$ cat src/rtl/dm_dma.sv
`default_nettype none
// ============================================================================
// Module   : dm_dma
// Purpose  : Byte-block copy/fill engine mastering the data-memory port.
// Revision : 1.0
// ============================================================================
module dm_dma #(
    parameter int ADDR_W = 8,
    parameter int DATA_W = 8
) (
    input  logic              clk,
    input  logic              rst,
    input  logic              i_start,
    input  logic              i_mode,
    input  logic [ADDR_W-1:0] i_src,
    input  logic [ADDR_W-1:0] i_dst,
    input  logic [ADDR_W-1:0] i_len,
    input  logic [DATA_W-1:0] i_fill_val,
    output logic              o_busy,
    output logic              o_done,
    output logic [ADDR_W-1:0] o_ea,
    output logic [DATA_W-1:0] o_result,
    output logic              o_mem_en,
    input  logic [DATA_W-1:0] i_data
);

    localparam logic [1:0] c_IDLE  = 2'd0;
    localparam logic [1:0] c_READ  = 2'd1;
    localparam logic [1:0] c_WRITE = 2'd2;
    localparam logic [1:0] c_DONE  = 2'd3;

    logic [1:0]        r_state;
    logic [1:0]        w_next;
    logic [ADDR_W-1:0] r_sp;
    logic [ADDR_W-1:0] r_dp;
    logic [ADDR_W-1:0] r_cnt;
    logic              r_md;
    logic [DATA_W-1:0] r_fv;
    logic [DATA_W-1:0] r_buf;
    logic              w_last;

    assign w_last = (r_cnt == ADDR_W'(1));

    // State register and datapath; operands are captured only on an accepted start.
    always_ff @(posedge clk) begin
        if (rst) begin
            r_state <= c_IDLE;
            r_sp    <= '0;
            r_dp    <= '0;
            r_cnt   <= '0;
            r_md    <= 1'b0;
            r_fv    <= '0;
            r_buf   <= '0;
        end else begin
            r_state <= w_next;
            case (r_state)
                c_IDLE: begin
                    if (i_start) begin
                        r_sp  <= i_src;
                        r_dp  <= i_dst;
                        r_cnt <= i_len;
                        r_md  <= i_mode;
                        r_fv  <= i_fill_val;
                    end
                end
                c_READ: r_buf <= i_data;
                c_WRITE: begin
                    r_sp  <= r_sp + ADDR_W'(1);
                    r_dp  <= r_dp + ADDR_W'(1);
                    r_cnt <= r_cnt - ADDR_W'(1);
                end
                default: ;
            endcase
        end
    end

    always_comb begin
        w_next = r_state;
        case (r_state)
            c_IDLE: begin
                if (i_start) begin
                    if (i_len == '0)
                        w_next = c_DONE;
                    else if (i_mode)
                        w_next = c_WRITE;
                    else
                        w_next = c_READ;
                end
            end
            c_READ:  w_next = c_WRITE;
            c_WRITE: begin
                if (w_last)
                    w_next = c_DONE;
                else if (r_md)
                    w_next = c_WRITE;
                else
                    w_next = c_READ;
            end
            default: w_next = c_IDLE;
        endcase
    end

    always_comb begin
        o_busy   = 1'b0;
        o_done   = 1'b0;
        o_ea     = '0;
        o_result = '0;
        o_mem_en = 1'b0;
        case (r_state)
            c_READ: begin
                o_busy = 1'b1;
                o_ea   = r_sp;
            end
            c_WRITE: begin
                o_busy   = 1'b1;
                o_ea     = r_dp;
                o_result = r_md ? r_fv : r_buf;
                o_mem_en = 1'b1;
            end
            c_DONE:  o_done = 1'b1;
            default: ;
        endcase
    end

endmodule
`default_nettype wire

$ cat config.mk
export PLATFORM = ihp-sg13g2
export DESIGN_NAME = dm_dma
export DESIGN_NICKNAME = d
export VERILOG_FILES = /design/src/rtl/dm_dma.sv
export SDC_FILE = /design/constraint.sdc
export NUM_CORES = 1
export LEC_CHECK = 0
export BUFFER_PORTS_ARGS = -buffer_cell sg13g2_buf_2
export CELL_PAD_IN_SITES_DETAIL_PLACEMENT = 0
export CELL_PAD_IN_SITES_GLOBAL_PLACEMENT = 1
export CORE_ASPECT_RATIO = 1.25
export CORE_MARGIN = 17
export CORE_UTILIZATION = 46
export DETAILED_ROUTE_END_ITERATION = 6
export PLACE_DENSITY = 0.95
export SLEW_MARGIN = 20
export SYNTH_ARGS = -nofsm -noshare
export SYNTH_HDL_FRONTEND = slang
export SYNTH_SLANG_ARGS = --single-unit
$ cat constraint.sdc
create_clock -name clk -period 1.6 [get_ports clk]
set_input_delay 0.24 -clock clk [delete_from_list [all_inputs] [get_ports clk]]
set_output_delay 0.24 -clock clk [all_outputs]
set_load 0.01 [all_outputs]
==> metrics.csv, run 1 <==
stage;metric;value;unit
status;status;finished, final reports clean;
clock_tree;cts_made_buffers;9;
die;starting_density;47.5;%
logic_synthesis;share_of_the_yosys_chip_area_belonging_to_registers;45.3;%
global_routing;grt_first_pass_wirelength;16800;um
setup_path;cp_data_arrival_time;1.15;ns
global_routing;antenna_found_initial;0;
die;die_area;0.0181;sq mm
setup_path;startpoint_type;flop;
global_routing;vias_in_the_first_global_route;2682;
power;pwr-share-seq;66.8;%
routing;num_vias;2593;
cells_and_area;num_antenna_cells;0;
clock_tree;postCtsHoldBufs;0;
die;row_count;29;
power;vdd_drop_max;0.00365;V
routing;detailedRoute.firstIterationViolations;201;
clock_tree;cts_sinks;43;
routing;detail_route.wl_per_cell;23.5;um
clock_tree;post_cts_setup_repair_bufs;0;
die;die_x;124;um
logic_synthesis;synth.ff_latch_count;43;
power;powerDensity;425;mW/mm^2
power;p_leak;272;nW
global_routing;grt_max_degree;9;
routing;via_per_inst;5.74;
clock_tree;tritoncts;built;
sta;timing.final.crit_period;1.39;ns
power;switching_power;0.509;mW
setup_path;worst-endpoint-required;1.36;ns
routing;drcViolationCount;0;
routing;first_pass_iters;4;
logic_synthesis;mappedNetlistArea;0.00465;sq mm
power;power_switching_share;20.9;%
clock_tree;htree_levels;3;
die;die_height;146;um
logic_synthesis;synthesis.yosys.warnings;1;
cells_and_area;num-nets-final;493;
setup_path;critPathKind;flop to primary output;
setup_path;worstSetupEndpointType;primary output;
place;port_buffers;62;
setup_path;crit_path_max_fanout;7;
clock_tree;path_clk_slew;0.05;ns
cells_and_area;final.fill_count;572;
sta;final_setup_skew;0.00586;ns
hold_path;hp-class;input pin to flop;
die;pin_count;63;
cells_and_area;postLayoutCellArea;0.00572;sq mm
logic_synthesis;syn_avg_cell_area;14.5;sq um
place;dpl-instance-area;0.00556;sq mm
sta;min_period_over_period;87.0;%
routing;final_antenna_net_count;0;
logic_synthesis;synth_cell_types;32;
logic_synthesis;netlist_instances;320;
sta;rsz0062_at_grt;no;
sta;maxSlewHeadroom;89.9;%
cells_and_area;area.growth.synth_to_final;23.1;%
routing;drt-total-wl;10600;um
clock_tree;ctsResizeCount;0;
power;comb_power_share;14.1;%
cells_and_area;post_route_cells_drive_above_1_share;17.3;%
power;internal;1.92;mW
place;routabilityCongestion;0.520;
place;hpwl;8600;um
die;core_region_area;0.00979;sq mm
cells_and_area;ff_latch_area;0.00211;sq mm
clock_tree;insertion_delay;0.23;ns
sta;worst_hold_slack;0.185;ns
sta;max_fanout_violation_count;0;
power;clkPwrFrac;19.1;%
global_routing;grt.overflow.total;0;
die;taps;0;
sta;fmax;718;MHz
cells_and_area;area_taken_by_multi_input_logic_gates;0.00224;sq mm
flow_run;maxCapViolCount;0;
sta;final-max-slew-violation-count;0;
clock_tree;ctsLongestPathBuffers;2;
sta;timing.final.hold_violations;0;
sta;setup-violations-final;0;
global_routing;gr-usage-all-layers;8.25;%
sta;final.setup.tns;0;ns
sta;worst_pin_slew;0.252;ns
clock_tree;clock_tree.root_cell;buf_4;
==> final timing paths <==
check	startpoint	end	slack (ns)	depth (start not counted)
max	r_state[0]	o_ea[0]	0.21	6
max reg2reg	r_state[1]	r_fv[2]	0.33	7
min reg2reg	r_buf[4]	r_buf[4]	0.31	2
min	i_data[4]	r_buf[4]	0.19	3
==> flip-flops by register name, summed over array words and instances (netlist names) <==
register,flops
r_buf,8
r_cnt,8
r_dp,8
r_fv,8
r_sp,8
r_state,2
r_md,1
==> cell usage after synthesis (all sizes together) <==
cell type   n  area, sq um
a21o        4         50.8
a21oi      47          426
a221oi     11          160
a22oi      11          119
and2        6         54.4
and3        8          102
and4        1         14.5
buf        19          194
dfrbpq     43         2110
inv        17         98.0
mux2        2         36.3
nand2      59          428
nand2b      4         36.3
nand3       6         54.4
nand3b      2         25.4
nand4       3         32.7
nor2       21          160
nor2b       5         49.0
nor3       14          127
nor4        6         87.1
o21ai      25          227
or2         3         27.2
or3         1         12.7
tiehi       1         7.26
xnor2       1         14.5
==> layer usage <==
layer	wire length (um)	vias to the layer above	GRT usage, %	part of all wire [%]
Metal1	-	1383	-	-
Metal5	0	-	0	0
Metal3	4300	61	11.3	40
Metal4	465	0	0	4.4
Metal2	5860	1149	23.4	55
==> stage by stage <==
| step | util [%] | std cells | total power [mW] | worst slack (ns) |
|---|---|---|---|---|
| after detailed placement | 56.9 | 438 | 1.99 | 0.352 |
| after CTS | 58.5 | 452 | 2.45 | 0.199 |
| after floorplan | - | 362 | 1.85 | 0.575 |
| after global routing | 58.5 | 452 | 2.54 | 0.107 |
| final | 58.5 | 452 | 2.43 | 0.207 |
| after global placement | 56.9 | 438 | 1.98 | 0.420 |
==> power groups by stage <==
stage                     sequential [mW]  clock [mW]  combinational, mW
after floorplan                      1.62           0              0.230
after global placement               1.64           0              0.336
after detailed placement             1.64           0              0.343
after CTS                            1.62       0.484              0.345
after global routing                 1.63       0.522              0.388
final                                1.63       0.465              0.344
==> logic make-up after synthesis <==
| kind of cell | Yosys count | share of synthesized area (%) |
|---|---|---|
| xor+xnor | 1 | 0.312 |
| simple gates | 139 | 26.0 |
| other cells | 1 | 0.156 |
| buf+inv | 36 | 6.28 |
| compound gates | 98 | 21.1 |
| mux | 2 | 0.780 |
| flops | 43 | 45.3 |
==> final cells by class <==
type	instances	area share (%)
clock buffers	9	2.28
inverters	17	1.71
multi-input cells	240	39.2
flip-flops and latches	43	36.8
repair buffers	95	14.0
clock inverters	5	0.476
tie cells	43	5.45
==> critical path, stage by stage, from the launching register on <==
cell	delay, ns
dfrbpq_1	0.25
inv_1	0.14
nor2_2	0.15
buf_1	0.17
a22oi_1	0.09
inv_1	0.05
buf_2	0.08
==> placed cells by master, fill, tap and decap left out <==
| cell | Yosys | final |
|---|---|---|
| nor2b_2 | 1 | 1 |
| nand3b_1 | 2 | 2 |
| a21oi_1 | 47 | 47 |
| nand2_1 | 59 | 59 |
| nand2b_1 | 4 | 4 |
| nor2_1 | 19 | 19 |
| and4_1 | 1 | 1 |
| buf_4 | 1 | 9 |
| and2_1 | 6 | 6 |
| and3_1 | 8 | 8 |
| a22oi_1 | 11 | 11 |
| a221oi_1 | 11 | 11 |
| nor4_1 | 4 | 4 |
| o21ai_1 | 25 | 25 |
| mux2_1 | 2 | 2 |
| tiehi | 1 | 43 |
| or2_1 | 3 | 3 |
| a21o_1 | 4 | 4 |
| nand3_1 | 6 | 6 |
| nor3_1 | 14 | 14 |
| dfrbpq_1 | 43 | 43 |
| or3_1 | 1 | 1 |
| nor2_2 | 2 | 2 |
| nand4_1 | 3 | 3 |
| nor4_2 | 2 | 2 |
| inv_4 | 1 | 1 |
| nor2b_1 | 4 | 4 |
| buf_2 | 9 | 63 |
| xnor2_1 | 1 | 1 |
| buf_1 | 7 | 32 |
| inv_1 | 16 | 21 |
Note: power is estimated with default switching activity, not from simulation.
==> run 2, diff against run 1 <==
--- a/config.mk
+++ b/config.mk
@@ -8,7 +8,7 @@
 export BUFFER_PORTS_ARGS = -buffer_cell sg13g2_buf_2
 export CELL_PAD_IN_SITES_DETAIL_PLACEMENT = 0
 export CELL_PAD_IN_SITES_GLOBAL_PLACEMENT = 1
-export CORE_ASPECT_RATIO = 1.25
+export CORE_ASPECT_RATIO = 1.5
 export CORE_MARGIN = 17
 export CORE_UTILIZATION = 46
 export DETAILED_ROUTE_END_ITERATION = 6
==> run 2 against run 1 <==
  * First-iteration DRC count decreased by 6.0%
  * Sequential cell count unchanged
  * Power increased by 0.23%
  * Combinational power about the same
  * Clock skew about the same
  * Via count increased by 3.0%
  * Clock-buffer cell count unchanged
  * Non-clock buffer count decreased by 3
  * Register-to-register slack got worse by 0.04 ns
  * Design area decreased by 0.38%
  * Routed wire length decreased by 0.49%
  * Largest power group unchanged
==> metrics.csv, run 2 (synthesis gave the netlist of run 1 again) <==
stage;metric;value;unit;change
clock_tree;tritoncts;built;;unchanged
hold_path;hp-class;input pin to flop;;unchanged
cells_and_area;area.growth.synth_to_final;22.6;%;was 23.1%
sta;final.setup.tns;0;ns;unchanged
die;pin_count;63;;unchanged
clock_tree;path_clk_slew;0.04;ns;was 0.05 ns
clock_tree;clock_tree.root_cell;buf_4;;unchanged
place;port_buffers;62;;unchanged
clock_tree;htree_levels;3;;unchanged
hold_path;number_of_cells_on_the_worst_hold_path;2;;was 3
sta;timing.final.hold_violations;0;;unchanged
setup_path;critPathKind;flop to primary output;;unchanged
die;row_count;32;;was 29
setup_path;r2r_setup_slack;0.29;ns;was 0.33 ns
power;finalPower;2.44;mW;was 2.43 mW
power;comb_power_share;14.1;%;about the same
routing;drt-total-wl;10600;um;about the same
routing;detailroute.wirelength.metal4;700;um;was 465 um
setup_path;startpoint_type;flop;;unchanged
global_routing;vias_in_the_first_global_route;2568;;was 2682
cells_and_area;layout_commonest_cell;buf_2;;unchanged
cells_and_area;area_taken_by_multi_input_logic_gates;0.00224;sq mm;unchanged
die;starting_density;47.1;%;was 47.5%
cells_and_area;num-nets-final;490;;was 493
setup_path;worstSetupEndpointType;primary output;;unchanged
die;die_area;0.0182;sq mm;was 0.0181 sq mm
routing;detail_route.wl_per_cell;23.6;um;was 23.5 um
clock_tree;ctsLongestPathBuffers;2;;unchanged
cells_and_area;post_route_cells_drive_above_1_share;17.4;%;was 17.3%
cells_and_area;num_antenna_cells;0;;unchanged
sta;setup-violations-final;0;;unchanged
sta;max_fanout_violation_count;0;;unchanged
setup_path;cp_data_arrival_time;1.21;ns;was 1.15 ns
power;powerDensity;428;mW/mm^2;was 425 mW/mm^2
die;die_height;157;um;was 146 um
clock_tree;cts_made_buffers;9;;unchanged
clock_tree;post_cts_setup_repair_bufs;0;;unchanged
routing;first_pass_iters;4;;unchanged
sta;final_setup_skew;0.00599;ns;was 0.00586 ns
power;switching_power;0.517;mW;was 0.509 mW
hold_path;hold_path_startpoint;rst;;was i_data[4]
setup_path;crit_path_max_fanout;8;;was 7
routing;via_per_inst;5.95;;was 5.74
clock_tree;ctsResizeCount;0;;unchanged
global_routing;grt_max_degree;9;;unchanged
global_routing;antenna_found_initial;0;;unchanged
sta;fmax;690;MHz;was 718 MHz
die;die_x;116;um;was 124 um
cells_and_area;final.fill_count;586;;was 572
power;vdd_drop_max;0.00467;V;was 0.00365 V
cells_and_area;layout.cells.most_common_list;buf_2 (63), nand2_1 (59), a21oi_1 (47);;unchanged
setup_path;timing.rr.start;r_state[0];;was r_state[1]
routing;final_antenna_net_count;0;;unchanged
die;taps;0;;unchanged
sta;worst_pin_slew;0.298;ns;was 0.252 ns
clock_tree;cts_sinks;43;;unchanged
sta;timing.final.crit_period;1.45;ns;was 1.39 ns
flow_run;maxCapViolCount;0;;unchanged
routing;detailedRoute.firstIterationViolations;189;;was 201
routing;num_vias;2670;;was 2593
setup_path;worst-endpoint-required;1.36;ns;about the same
power;p_leak;277;nW;was 272 nW
global_routing;grt_first_pass_wirelength;16800;um;about the same
power;internal;1.92;mW;about the same
routing;route.layer.metal2.wl;5770;um;was 5860 um
global_routing;grt.overflow.total;0;;unchanged
setup_path;regToRegEndpoint;r_dp[7];;was r_fv[2]
sta;final-max-slew-violation-count;0;;unchanged
place;routabilityCongestion;0.543;;was 0.520
status;status;finished, final reports clean;;unchanged
place;hpwl;8600;um;about the same
sta;min_period_over_period;90.6;%;was 87.0%
sta;rsz0062_at_grt;no;;unchanged
clock_tree;postCtsHoldBufs;0;;unchanged
power;pwr-share-seq;66.7;%;was 66.8%
setup_path;worst-r2r-cell-count;6;;was 7
sta;maxSlewHeadroom;88.1;%;was 89.9%
power;clkPwrFrac;19.2;%;was 19.1%
cells_and_area;ff_latch_area;0.00211;sq mm;unchanged
die;core_region_area;0.00987;sq mm;was 0.00979 sq mm
hold_path;timing.hold.worst_endpoint;r_sp[0];;was r_buf[4]
power;power_switching_share;21.2;%;was 20.9%
clock_tree;insertion_delay;0.23;ns;about the same
routing;route.metal3.wl;4080;um;was 4300 um
routing;drcViolationCount;0;;unchanged
global_routing;gr-usage-all-layers;8.34;%;was 8.25%
run 2: cell count changes in the layout (fill, tap and decap cells not counted):
cell,previous run,this run
buf_1,32,29
run 2: how the worst max path moves through the flow:
stage                   to       start  cells after the start  slack, ns
2_1_floorplan      o_ea[0]  r_state[0]                      7       0.57
3_3_place_gp       r_dp[7]  r_state[0]                      6       0.35
3_5_place_dp      r_cnt[0]     i_start                      7       0.32
4_1_cts        o_result[5]  r_state[0]                      5       0.09
5_1_grt            o_ea[6]  r_state[0]                      6       0.06
6_report           o_ea[6]  r_state[0]                      6       0.15
run 2: power by group through the flow:
| stage | registers [mW] | logic (mW) | clock network, mW |
|---|---|---|---|
| after floorplan | 1.62 | 0.230 | 0 |
| after global placement | 1.64 | 0.336 | 0 |
| after detailed placement | 1.64 | 0.340 | 0 |
| after CTS | 1.63 | 0.342 | 0.482 |
| after global routing | 1.64 | 0.387 | 0.522 |
| final | 1.63 | 0.345 | 0.468 |
run 2: area by class of cell:
class | instances | area share, %
multi-input combinational | 240 | 39.4
inverter | 17 | 1.72
sequential | 43 | 37.0
clock buffer | 9 | 2.29
timing repair buffer | 92 | 13.7
tie | 43 | 5.47
clock inverter | 5 | 0.477
run 2: metrics by stage:
stage	util (%)	instance area (sq um)	instances	hold slack, ns	worst slack (ns)
2_1_floorplan	-	4960	362	0.278	0.575
3_3_place_gp	56.1	5540	435	0.285	0.351
3_5_place_dp	56.1	5540	435	0.290	0.315
4_1_cts	57.7	5700	449	0.149	0.0913
5_1_grt	57.8	5700	449	0.146	0.0590
6_report	57.8	5700	449	0.160	0.151
run 2: layer usage:
layer / global-route usage (%) / share of wire (%)
Metal4: 0.244 / 6.6
Metal5: 0 / 0.25
Metal2: 25.1 / 55
Metal3: 10.4 / 39
run 2: critical path, cell delays in order, from the launching register on:
cell and delay [ns]:
dfrbpq_1 0.26, inv_1 0.14, nor2_2 0.19, buf_1 0.18
a21oi_1 0.09, inv_1 0.04, buf_2 0.08
